--- config.mk ---
export PLATFORM = ihp-sg13g2
export DESIGN_NAME = serial_loader
export DESIGN_NICKNAME = d
export VERILOG_FILES = /design/src/rtl/bnn_pkg.sv /design/src/rtl/serial_loader.sv
export SDC_FILE = /design/constraint.sdc
export NUM_CORES = 1
export LEC_CHECK = 0
export ABC_AREA = 1
export BUFFER_PORTS_ARGS = -buffer_cell sg13g2_buf_2
export CAP_MARGIN = 20
export CORE_MARGIN = 24
export CORE_UTILIZATION = 45
export DETAILED_ROUTE_END_ITERATION = 16
export GPL_TIMING_DRIVEN = 0
export PLACE_DENSITY = 0.79
export SYNTH_ARGS = -nofsm -noshare
export SYNTH_HDL_FRONTEND = slang
export SYNTH_SLANG_ARGS = --single-unit
--- constraint.sdc ---
create_clock -name clk -period 1.6 [get_ports clk]
set_input_delay 0.32 -clock clk [delete_from_list [all_inputs] [get_ports clk]]
set_output_delay 0.32 -clock clk [all_outputs]
set_load 0.005 [all_outputs]
--- src/rtl/bnn_pkg.sv ---
// Shared definitions for the BNN loader path: packet types, image size and
// per-layer kernel address limits.
package bnn_pkg;

  typedef enum logic [1:0] {
    PKT_IMG   = 2'd0,
    PKT_CONV1 = 2'd1,
    PKT_CONV2 = 2'd2,
    PKT_FC    = 2'd3
  } pkt_type_e;

  localparam int IMG_BYTES   = 98;
  localparam int KBITS_BYTES = 4;
  localparam int CONV1_LIMIT = 90;
  localparam int CONV2_LIMIT = 1080;
  localparam int FC_LIMIT    = 10;

  // Exclusive upper bound on the kernel index for a layer; 12 bits so 1080 fits.
  function automatic logic [11:0] addr_limit(input pkt_type_e t);
    case (t)
      PKT_CONV1: addr_limit = 12'(CONV1_LIMIT);
      PKT_CONV2: addr_limit = 12'(CONV2_LIMIT);
      PKT_FC:    addr_limit = 12'(FC_LIMIT);
      default:   addr_limit = 12'd0;
    endcase
  endfunction

endpackage

--- src/rtl/serial_loader.sv ---
// Byte-stream packet loader: assembles 28x28 binary images and unpacks 5x5
// binary kernels with offset, address and layer for the BNN weight stores.
module serial_loader
  import bnn_pkg::*;
#(
  parameter int bW        = 8,
  parameter int IMG_BYTES = bnn_pkg::IMG_BYTES
) (
  input  logic          clk,
  input  logic          rst,
  input  logic [7:0]    din,
  input  logic          din_valid,
  output logic          din_ready,
  output logic [783:0]  image_out,
  output logic          image_out_valid,
  input  logic          image_out_ready,
  output logic          kernel_out_valid,
  output logic [24:0]   kernel_bits,
  output logic [bW-1:0] kernel_offset,
  output logic [10:0]   kernel_addr,
  output logic [1:0]    kernel_layer,
  output logic          err_addr
);

  typedef enum logic [2:0] {
    IDLE,
    IMG,
    K_AH,
    K_AL,
    K_OFF,
    K_BITS,
    IMG_HOLD,
    K_EMIT
  } state_e;

  state_e      state;
  pkt_type_e   layer_q;
  logic [6:0]  cnt;
  logic [2:0]  addr_hi;
  logic [7:0]  addr_lo;
  logic [7:0]  off_q;
  logic [23:0] kb_sr;
  logic [783:0] img_sr;
  logic [7:0]  din_rev;
  logic        xfer;
  logic        addr_ok;

  // Stall only while an assembled result is being presented.
  assign din_ready = !rst && (state != IMG_HOLD) && (state != K_EMIT);
  assign xfer      = din_valid && din_ready;
  assign din_rev   = {<<{din}};
  assign addr_ok   = {1'b0, addr_hi, addr_lo} < addr_limit(layer_q);

  // Partial images live only in img_sr; the port shows nothing until the hold.
  assign image_out = image_out_valid ? img_sr : '0;

  // NOTE: img_sr has no reset -- every image packet shifts all 784 bits
  // through before IMG_HOLD, and image_out is gated until then.
  always_ff @(posedge clk) begin
    if (state == IMG && xfer) begin
      img_sr <= {din_rev, img_sr[783:8]};
    end
  end

  // NOTE: sequential state uses non-blocking assignments so every register
  // samples pre-edge values regardless of statement order.
  always_ff @(posedge clk) begin
    if (rst) begin
      state            <= IDLE;
      layer_q          <= PKT_IMG;
      cnt              <= '0;
      addr_hi          <= '0;
      addr_lo          <= '0;
      off_q            <= '0;
      kb_sr            <= '0;
      image_out_valid  <= 1'b0;
      kernel_out_valid <= 1'b0;
      kernel_bits      <= '0;
      kernel_offset    <= '0;
      kernel_addr      <= '0;
      kernel_layer     <= '0;
      err_addr         <= 1'b0;
    end else begin
      case (state)
        IDLE: if (xfer) begin
          layer_q <= pkt_type_e'(din[7:6]);
          cnt     <= '0;
          state   <= (din[7:6] == 2'd0) ? IMG : K_AH;
        end
        IMG: if (xfer) begin
          cnt <= cnt + 7'd1;
          if (cnt == 7'(IMG_BYTES - 1)) begin
            image_out_valid <= 1'b1;
            state           <= IMG_HOLD;
          end
        end
        IMG_HOLD: if (image_out_ready) begin
          image_out_valid <= 1'b0;
          state           <= IDLE;
        end
        K_AH: if (xfer) begin
          addr_hi <= din[2:0];
          state   <= K_AL;
        end
        K_AL: if (xfer) begin
          addr_lo <= din;
          state   <= K_OFF;
        end
        K_OFF: if (xfer) begin
          off_q <= din;
          cnt   <= '0;
          state <= K_BITS;
        end
        K_BITS: if (xfer) begin
          kb_sr <= {kb_sr[15:0], din};
          cnt   <= cnt + 7'd1;
          if (cnt == 7'(KBITS_BYTES - 1)) begin
            // Bad addresses are swallowed whole; outputs keep the last good kernel.
            if (addr_ok) begin
              kernel_bits      <= {kb_sr, din[7]};
              kernel_offset    <= bW'(off_q);
              kernel_addr      <= {addr_hi, addr_lo};
              kernel_layer     <= 2'(layer_q);
              kernel_out_valid <= 1'b1;
              state            <= K_EMIT;
            end else begin
              err_addr <= 1'b1;
              state    <= IDLE;
            end
          end
        end
        K_EMIT: begin
          kernel_out_valid <= 1'b0;
          state            <= IDLE;
        end
        default: state <= IDLE;
      endcase
    end
  end

endmodule

# Word level (Yosys, flattened, before mapping)
# Cells that the tools add are included.
totals:
  out_inout_bits: 834
  register_bits: 888
  input_bits: 12
classes:
  eq_ne: 26
  order_cmp: 1
  reduce_logical: 23
  muxes: 25
  bitwise_logic: 1
  n_addsub: 1
ops:
  columns: ["cell", "n"]
  rows:
  - ["$mux W784", 1]
  - ["$pmux W11 S3", 1]
  - ["$mux W3", 10]
  - ["$pmux W3 S8", 1]
  - ["$ne A2 B2 Y1 const B", 9]
  - ["$reduce_and A4 Y1", 4]
  - ["$mux W7", 2]
  - ["$pmux W7 S2", 1]
  - ["$eq A3 B3 Y1 const B", 4]
  - ["$lt A11 B12 Y1", 1]
  - ["$reduce_and A2 Y1", 5]
  - ["$reduce_and A9 Y1", 1]
  - ["$add A7 B1 Y7 const B", 1]
  - ["$eq A7 B2 Y1 const B", 1]
  - ["$eq A7 B7 Y1 const B", 1]
  - ["$eq A3 B2 Y1 const B", 2]
  - ["$mux W1", 6]
  - ["$ne A2 B1 Y1 const B", 3]
  - ["$ne A3 B3 Y1 const B", 2]
  - ["$reduce_bool A2 Y1", 3]
  - ["$eq A2 B2 Y1 const B", 2]
  - ["$logic_and A1 B1 Y1", 4]
  - ["$pmux W1 S2", 2]
  - ["$reduce_or A2 Y1", 2]
  - ["8 further kinds", 8]

# Logic depth before layout (Yosys ltp)
# Gate-level depths: netlist of run 1.
logic_depth:
  word_depth: 7
  mapped_depth: 16
  depth_no_buf: 13

# Worst setup path after synthesis of run 1
# OpenSTA, ideal clock, no wires.
synth_timing:
  path_type: "input to register"
  from: "in rst"
  to: "reg kernel_bits[0]"
  path_slack_ns: 0.250
  required_time_ns: 1.481
  arrival_ns: 1.230
  path_stages: 14
  cell_sequence: "buf_4 > a21oi_2 > nand2_2 > buf_4 > inv_4 > nand2_2 > buf_4 > nor2_2 > nand2_2 > buf_8 > buf_8 > nand2_2 > nand2_1 > nor2b_2"
synth_between:
  elab_chain_cells: 5
synth_lines:
  columns: ["item", "line_no", "rtl"]
  rows:
  - ["from (decl)", "serial_loader.sv:10", "input logic rst,"]
  - ["$logic_not A1 Y1", "serial_loader.sv:49", "assign din_ready = !rst && (state != IMG_HOLD) && (state != K_EMIT);"]
  - ["$logic_and A1 B1 Y1 (2 in a row)", "serial_loader.sv:49", null]
  - ["named net din_ready", "serial_loader.sv:13", "output logic din_ready,"]
  - ["$logic_and A1 B1 Y1", "serial_loader.sv:50", "assign xfer = din_valid && din_ready;"]
  - ["$reduce_and A4 Y1 (no source line)", null, null]
  - ["to (signal assigned)", "serial_loader.sv:120", "kernel_bits <= {kb_sr, din[7]};"]
  - ["to (decl)", "serial_loader.sv:18", "output logic [24:0] kernel_bits,"]
# The timed path passes the listed nets, and every way through them passes these cells.
# A chain may end at the register's enable or synchronous reset.

# Final worst setup path of run 1
layout_timing:
  from: "reg image_out_valid"
  to: "out image_out[571]"
layout_between:
  elab_chain_cells: 1
layout_lines:
  columns: ["item", "line_no", "rtl"]
  rows:
  - ["from (decl)", "serial_loader.sv:15", "output logic image_out_valid,"]
  - ["from (signal assigned)", "serial_loader.sv:76", "image_out_valid <= 1'b0;"]
  - ["from (signal assigned)", "serial_loader.sv:93", "image_out_valid <= 1'b1;"]
  - ["from (signal assigned)", "serial_loader.sv:98", "image_out_valid <= 1'b0;"]
  - ["$mux W784", "serial_loader.sv:55", "assign image_out = image_out_valid ? img_sr : '0;"]
  - ["to (decl)", "serial_loader.sv:14", "output logic [783:0] image_out,"]
# No other way between the ends.

==> results of run 1 <==
## power by group through the flow
stage / Clock [W] / Combinational, W / Sequential [W]
after floorplan: 0 / 0.00347 / 0.0324
after global placement: 0 / 0.00452 / 0.0326
after detailed placement: 0 / 0.00513 / 0.0327
after CTS: 0.0182 / 0.00731 / 0.0324
after global routing: 0.0193 / 0.0145 / 0.0327
final: 0.0186 / 0.0141 / 0.0326
## flip-flops by register name, summed over array words and instances, names as in the netlist, 2 cells and up
signal and cells:
kernel_offset 8, cnt 7, state 3, kernel_bits 25, img_sr 784, layer_q 2, kernel_addr 11, off_q 8
kernel_layer 2, addr_lo 8, kb_sr 24, addr_hi 3
## synthesized netlist by cell type (all sizes together)
cell type | instances | area, µm²
a21oi | 77 | 704.0
a221oi | 1 | 14.52
a22oi | 1 | 10.85
and2 | 1 | 9.072
and3 | 1 | 12.70
buf | 227 | 2965
dfrbpq | 888 | 43500
inv | 912 | 4979
mux2 | 748 | 13570
nand2 | 918 | 6750
nand2b | 2 | 18.14
nand3 | 52 | 471.7
nand3b | 3 | 38.10
nand4 | 5 | 54.43
nor2 | 42 | 312.1
nor2b | 50 | 500.8
nor3 | 9 | 81.65
o21ai | 66 | 598.8
tiehi | 1 | 7.258
## worst max-delay path by stage
stage | startpoint | end | slack [ns] | cells after the start
6_report | image_out_valid | image_out[571] | -0.04 | 9
3_3_place_gp | image_out_valid | image_out[250] | -0.65 | 7
4_1_cts | image_out_valid | image_out[390] | -0.16 | 9
2_1_floorplan | rst | kernel_bits[0] | 0.25 | 14
5_1_grt | image_out_valid | image_out[571] | -0.24 | 9
3_5_place_dp | image_out_valid | image_out[582] | -0.90 | 10
## final cells by class
type                       count  share of cell area
multi-input combinational   1976              0.2164
timing repair buffer        1213              0.2044
clock buffer                 129             0.04940
inverter                     912             0.05449
buffer                       205             0.05362
sequential                   888              0.3673
tie                          888             0.05441
## layer usage
layer   global-route usage  vias up  routed length [µm]
Metal3              0.1842     2171               95810
Metal5                   0        -                 273
Metal1                   -    16500                   -
Metal2              0.2807    18070              131700
Metal4            0.004509       36               20850
## cell families after synthesis
| group | after synthesis | synth area share |
|---|---|---|
| DFF | 888 | 0.5831 |
| muxes | 748 | 0.1819 |
| AOI/OAI and AO/OA | 145 | 0.01780 |
| buffers and inverters | 1139 | 0.1065 |
| other | 1 | 0.00009729 |
| and+or+nand+nor | 1083 | 0.1106 |
## critical path: stages (launching register included)
cell and delay, ns:
dfrbpq_2 0.21, buf_8 0.09, buf_16 0.10, buf_16 0.09, buf_16 0.10, buf_16 0.08
buf_16 0.07, nand2_2 0.08, inv_2 0.06, buf_8 0.08
## repair_timing
item | in CTS | in global routing
hold endpoints to repair | 0 | 5
setup buffers | 5 | 160
pin swaps | 2 | 7
setup endpoints to repair | 1558 | 1565
resized for setup | 631 | 2265
hold buffers | 0 | 2
## through the flow
stage	total power (W)	worst slack [ns]	utilization
4_1_cts	0.05793	-0.1643	0.6057
2_1_floorplan	0.03582	0.2500	-
3_5_place_dp	0.03781	-0.8968	0.5476
3_3_place_gp	0.03716	-0.6503	0.5386
6_report	0.06528	-0.04494	0.7194
5_1_grt	0.06653	-0.2442	0.7194
==> results.json, run 1 <==
{
  "outcome": "finished with violations",
  "violations": "max-fanout violations, negative setup slack",
  "grtUsageTotal": 0.1150,
  "clk_latency_ns": 0.37,
  "share_comb_of_total_power": 0.215,
  "r2r_end": "img_sr[780]",
  "ys_ff_latch": 888,
  "n_tap_cell": 0,
  "avgRoutedWirePerCell_um": 40.03,
  "hold_path_depth": 2,
  "dr.pass1.iters": 5,
  "power.density_nw_per_um2": 551.2,
  "fin_crit_sh": 1.028,
  "critPathArrivalTime_ns": 1.32,
  "placed_area_um2": 90160,
  "layout_setup_ws_ns": -0.04494,
  "fin_cells": 6211,
  "die_area_um2": 207200,
  "cts_tree": "done",
  "initial_core_util": 0.4531,
  "rrSetupSlack_ns": -0.02,
  "grt_start_max_net_pins": 17,
  "clkTransAtPathRegs_ns": 0.03,
  "clk_path_buf_depth": 3,
  "area_delta_synth_final_pct": 58.76,
  "setup_viol_count_final": 107,
  "netlist_area_um2": 74600,
  "peakVddDrop_v": 0.01230,
  "cp-end-kind": "output pin",
  "synth-seq-area-share": 0.5831,
  "antenna_found_initial": 0,
  "nFillCells": 5679,
  "hold_viol": 0,
  "grt_pass1_vias": 32490,
  "slew_violations": 0,
  "die_x_um": 455.2,
  "drt_first_iter_violations": 3324,
  "design_area_um2": 118400,
  "slew_headroom": 0.8917,
  "grt_pass1_wl_um": 270500,
  "critical_path_class": "reg -> out",
  "critPathRequiredTime_ns": 1.28,
  "worst_slew_pin_slew_ns": 0.2716,
  "finClkSkew_ns": 0.02235,
  "yosysUniqueCellTypes": 29,
  "worstPathMaxFanout": 8,
  "timing.hold.ws_ns": 0.2320,
  "syn_area_per_cell_um2": 18.63,
  "drv_fanout": 1,
  "drive_above_1_share": 0.4526,
  "worst_setup_path_start_kind": "flop",
  "antennaDiodeCount": 0,
  "nNetsFinal": 6224,
  "worstHoldStart": "din[4]",
  "htreeDepth": 4,
  "die_h_um": 455.2,
  "max_cap_viol_count": 0,
  "ys_warn_count": 1,
  "rsz0062_at_grt": "true",
  "grt.overflow.total": 0,
  "routed_wirelength_um": 248600,
  "switching_share": 0.1994,
  "hold_path_end": "img_sr[779]",
  "final_cell_mix": "tiehi (888), dfrbpq_1 (885), mux2_1 (748)",
  "seqCellArea_um2": 43510,
  "cts_buffers": 128,
  "cts_root_buf": "buf_16",
  "drt-vias-per-instance": 5.922,
  "multiInputGateArea_um2": 25630,
  "p_seq_frac": 0.499,
  "io_pins": 846,
  "layout_commonest_cell": "tiehi",
  "ant_nets": 0,
  "leakagePower_nw": 4503,
  "reg2reg_from": "state[0]",
  "core_area_um2": 164600,
  "power.internal_w": 0.05226,
  "r2r_cells": 12,
  "netlist_instances": 4004,
  "drc": 0,
  "hpwl_um": 153300,
  "rows": 107,
  "fmax_mhz": 607.9,
  "fin_crit_ns": 1.645,
  "placed_cells": 5937,
  "hp-class": "in -> reg",
  "gp_congestion": 0.6517,
  "tns_ns": -1.202,
  "p_clk_frac": 0.285,
  "vias": 36780,
  "p_sw_w": 0.01302,
  "cts.sinks": 888,
  "port-buffer-count": 842
}
No activity file was read; power rests on OpenSTA's default activity.
==> inputs of run 2 (changes only) <==
--- a/config.mk
+++ b/config.mk
@@ -8,11 +8,11 @@
 export ABC_AREA = 1
 export BUFFER_PORTS_ARGS = -buffer_cell sg13g2_buf_2
 export CAP_MARGIN = 20
-export CORE_MARGIN = 24
+export CORE_MARGIN = 25
 export CORE_UTILIZATION = 45
 export DETAILED_ROUTE_END_ITERATION = 16
 export GPL_TIMING_DRIVEN = 0
-export PLACE_DENSITY = 0.79
+export PLACE_DENSITY = 0.82
 export SYNTH_ARGS = -nofsm -noshare
 export SYNTH_HDL_FRONTEND = slang
 export SYNTH_SLANG_ARGS = --single-unit
==> constraint.sdc (replaced) <==
create_clock -name clk -period 1.4 [get_ports clk]
set_input_delay 0.28 -clock clk [delete_from_list [all_inputs] [get_ports clk]]
set_output_delay 0.28 -clock clk [all_outputs]
set_load 0.005 [all_outputs]
==> run 2 against run 1 <==
  * The flow still finishes with violations (max-fanout violations, negative setup slack)
  * Critical path depth unchanged
  * Sequential share of layout area up 4.5 points
  * Cell area down 11%
  * First-iteration DRC count down 24%
  * Clock-buffer cell count unchanged
  * Core utilization down 7.9 points
  * Routed wire length down 15%
  * Setup slack worse by 0.22 ns
  * Global-route usage up 0.33 points
  * Clock skew down 0.0090 ns
  * Non-clock buffer count down 118
  * Via count down 8.9%
  * Critical endpoint is now image_out[469]
==> results.json, run 2 (synthesis gave the netlist of run 1 again) <==
{
  "outcome": "finished with violations",
  "violations": "max-fanout violations, negative setup slack",
  "layout_setup_ws_ns": -0.2616,
  "clk_path_buf_depth": 3,
  "htreeDepth": 4,
  "slew_violations": 0,
  "cts.sinks": 888,
  "slew_headroom": 0.8853,
  "crit_buf_inv": 8,
  "initial_core_util": 0.4537,
  "slowest_stage": "dfrbpq_2",
  "worstPathMaxFanout": 8,
  "cp-end-kind": "output pin",
  "hp-class": "in -> reg",
  "nNetsFinal": 6106,
  "rrSetupSlack_ns": -0.18,
  "utilization": 0.6409,
  "critPathRequiredTime_ns": 1.12,
  "antennaDiodeCount": 0,
  "drc": 0,
  "rows": 107,
  "drt_first_iter_violations": 2516,
  "largest_reg_flops": 784,
  "antenna_found_initial": 0,
  "worst-path-stages": 9,
  "worstHoldStart": "rst",
  "worst_slew_pin_slew_ns": 0.2877,
  "clk_latency_ns": 0.36,
  "peakVddDrop_v": 0.01560,
  "reg2reg_from": "state[2]",
  "fin_crit_sh": 1.187,
  "grt.overflow.total": 0,
  "die_area_um2": 209000,
  "avgRoutedWirePerCell_um": 34.73,
  "hold_path_end": "cnt[1]",
  "hold_viol": 0,
  "hpwl_um": 155300,
  "grt_pass1_wl_um": 278800,
  "vias": 33500,
  "gp_congestion": 0.6494,
  "r2r_cells": 12,
  "critPathArrivalTime_ns": 1.38,
  "io_pins": 846,
  "ant_nets": 0,
  "largest-register": "img_sr",
  "setup_viol_count_final": 1412,
  "cp_cell_sequence": "buf_8 > buf_16 > buf_16 > buf_16 > buf_8 > buf_8 > nand2_1 > inv_1 > buf_2",
  "drv_fanout": 1,
  "die_h_um": 457.2,
  "layout_commonest_cell": "tiehi",
  "area_delta_synth_final_pct": 41.27,
  "grtUsageTotal": 0.1183,
  "grt_pass1_vias": 32740,
  "fmax_mhz": 601.8,
  "final_cell_mix": "tiehi (888), dfrbpq_1 (887), buf_2 (810)",
  "critical_path_class": "reg -> out",
  "fin_crit_ns": 1.662,
  "n_tap_cell": 0,
  "cts_tree": "done",
  "fin_cells": 6093,
  "reg_top3": "img_sr x784, kernel_bits x25, kb_sr x24",
  "hold_path_depth": 2,
  "drive_above_1_share": 0.3343,
  "slowest_delay_ns": 0.22,
  "placed_cells": 5935,
  "cts_buffers": 128,
  "leakagePower_nw": 4785,
  "routed_wirelength_um": 211600,
  "power.density_nw_per_um2": 659.0,
  "clkTransAtPathRegs_ns": 0.03,
  "grt_start_max_net_pins": 17,
  "rsz0062_at_grt": "true",
  "die_x_um": 457.2,
  "r2r_end": "img_sr[673]",
  "core_area_um2": 164400,
  "finClkSkew_ns": 0.01336,
  "dr.pass1.iters": 5,
  "port-buffer-count": 842,
  "cts_root_buf": "buf_16",
  "drt-vias-per-instance": 5.499,
  "worst_setup_path_start_kind": "flop",
  "max_cap_viol_count": 0,
  "critical-path-top-delay-family": "buffers and inverters"
}
==> run 2: area by class of cell <==
type	count	area, µm²
Fill cell	7003	59050
Sequential cell	888	43500
Multi-Input combinational cell	1976	24360
Timing Repair Buffer	1077	14640
Tie cell	888	6445
Clock buffer	129	5851
Inverter	912	5634
Buffer	223	4959
==> run 2: power breakdown <==
| part | total, W | switching, W | internal [W] |
|---|---|---|---|
| logic | 0.0113 | 0.00478 | 0.00657 |
| clock network | 0.0209 | 0.00753 | 0.0134 |
| registers | 0.0372 | 0.000895 | 0.0363 |
| total | 0.0695 | 0.0132 | 0.0562 |
==> run 2: worst reg2reg max path, delay by kind of cell, from the launching register on <==
kind | cells | stage delay (ns)
buf+inv | 9 | 0.96
simple gates | 2 | 0.17
flops | 1 | 0.18
compound gates | 1 | 0.14
==> run 2: worst max path at each step <==
stage,startpoint,endpoint,slack [ns]
floorplan,rst,kernel_bits[0],0.09
global placement,image_out_valid,image_out[244],-0.72
detailed placement,image_out_valid,image_out[356],-1.06
CTS,image_out_valid,image_out[570],-0.31
global route,image_out_valid,image_out[397],-0.42
finish,image_out_valid,image_out[469],-0.26
==> run 2: repair_timing <==
action	CTS	global route
setup buffers	5	26
pin swaps	3	9
endpoints found under the setup margin	1655	1618
hold buffers	0	0
resized for setup	778	694
==> run 2: per-stage QoR <==
stage | power, W | TNS (ns) | worst slack (ns) | cell area [µm²] | hold slack [ns]
2_1_floorplan | 0.04094 | 0 | 0.09002 | 81040 | 0.2697
3_3_place_gp | 0.04246 | -441.79 | -0.7222 | 88680 | 0.2825
3_5_place_dp | 0.04325 | -841.16 | -1.060 | 90140 | 0.2850
4_1_cts | 0.06695 | -275.81 | -0.3118 | 100700 | 0.01653
5_1_grt | 0.07102 | -347.21 | -0.4228 | 105400 | 0.03043
6_report | 0.06945 | -155.35 | -0.2616 | 105400 | 0.09117
==> run 2: layer usage <==
layer   GRT usage  routed length [µm]  vias up
Metal1          -                   -    16210
Metal2     0.2913              110000    15900
Metal3     0.1877               90140     1389
Metal4   0.003638               11400       13
Metal5  0.0005983                  76        -
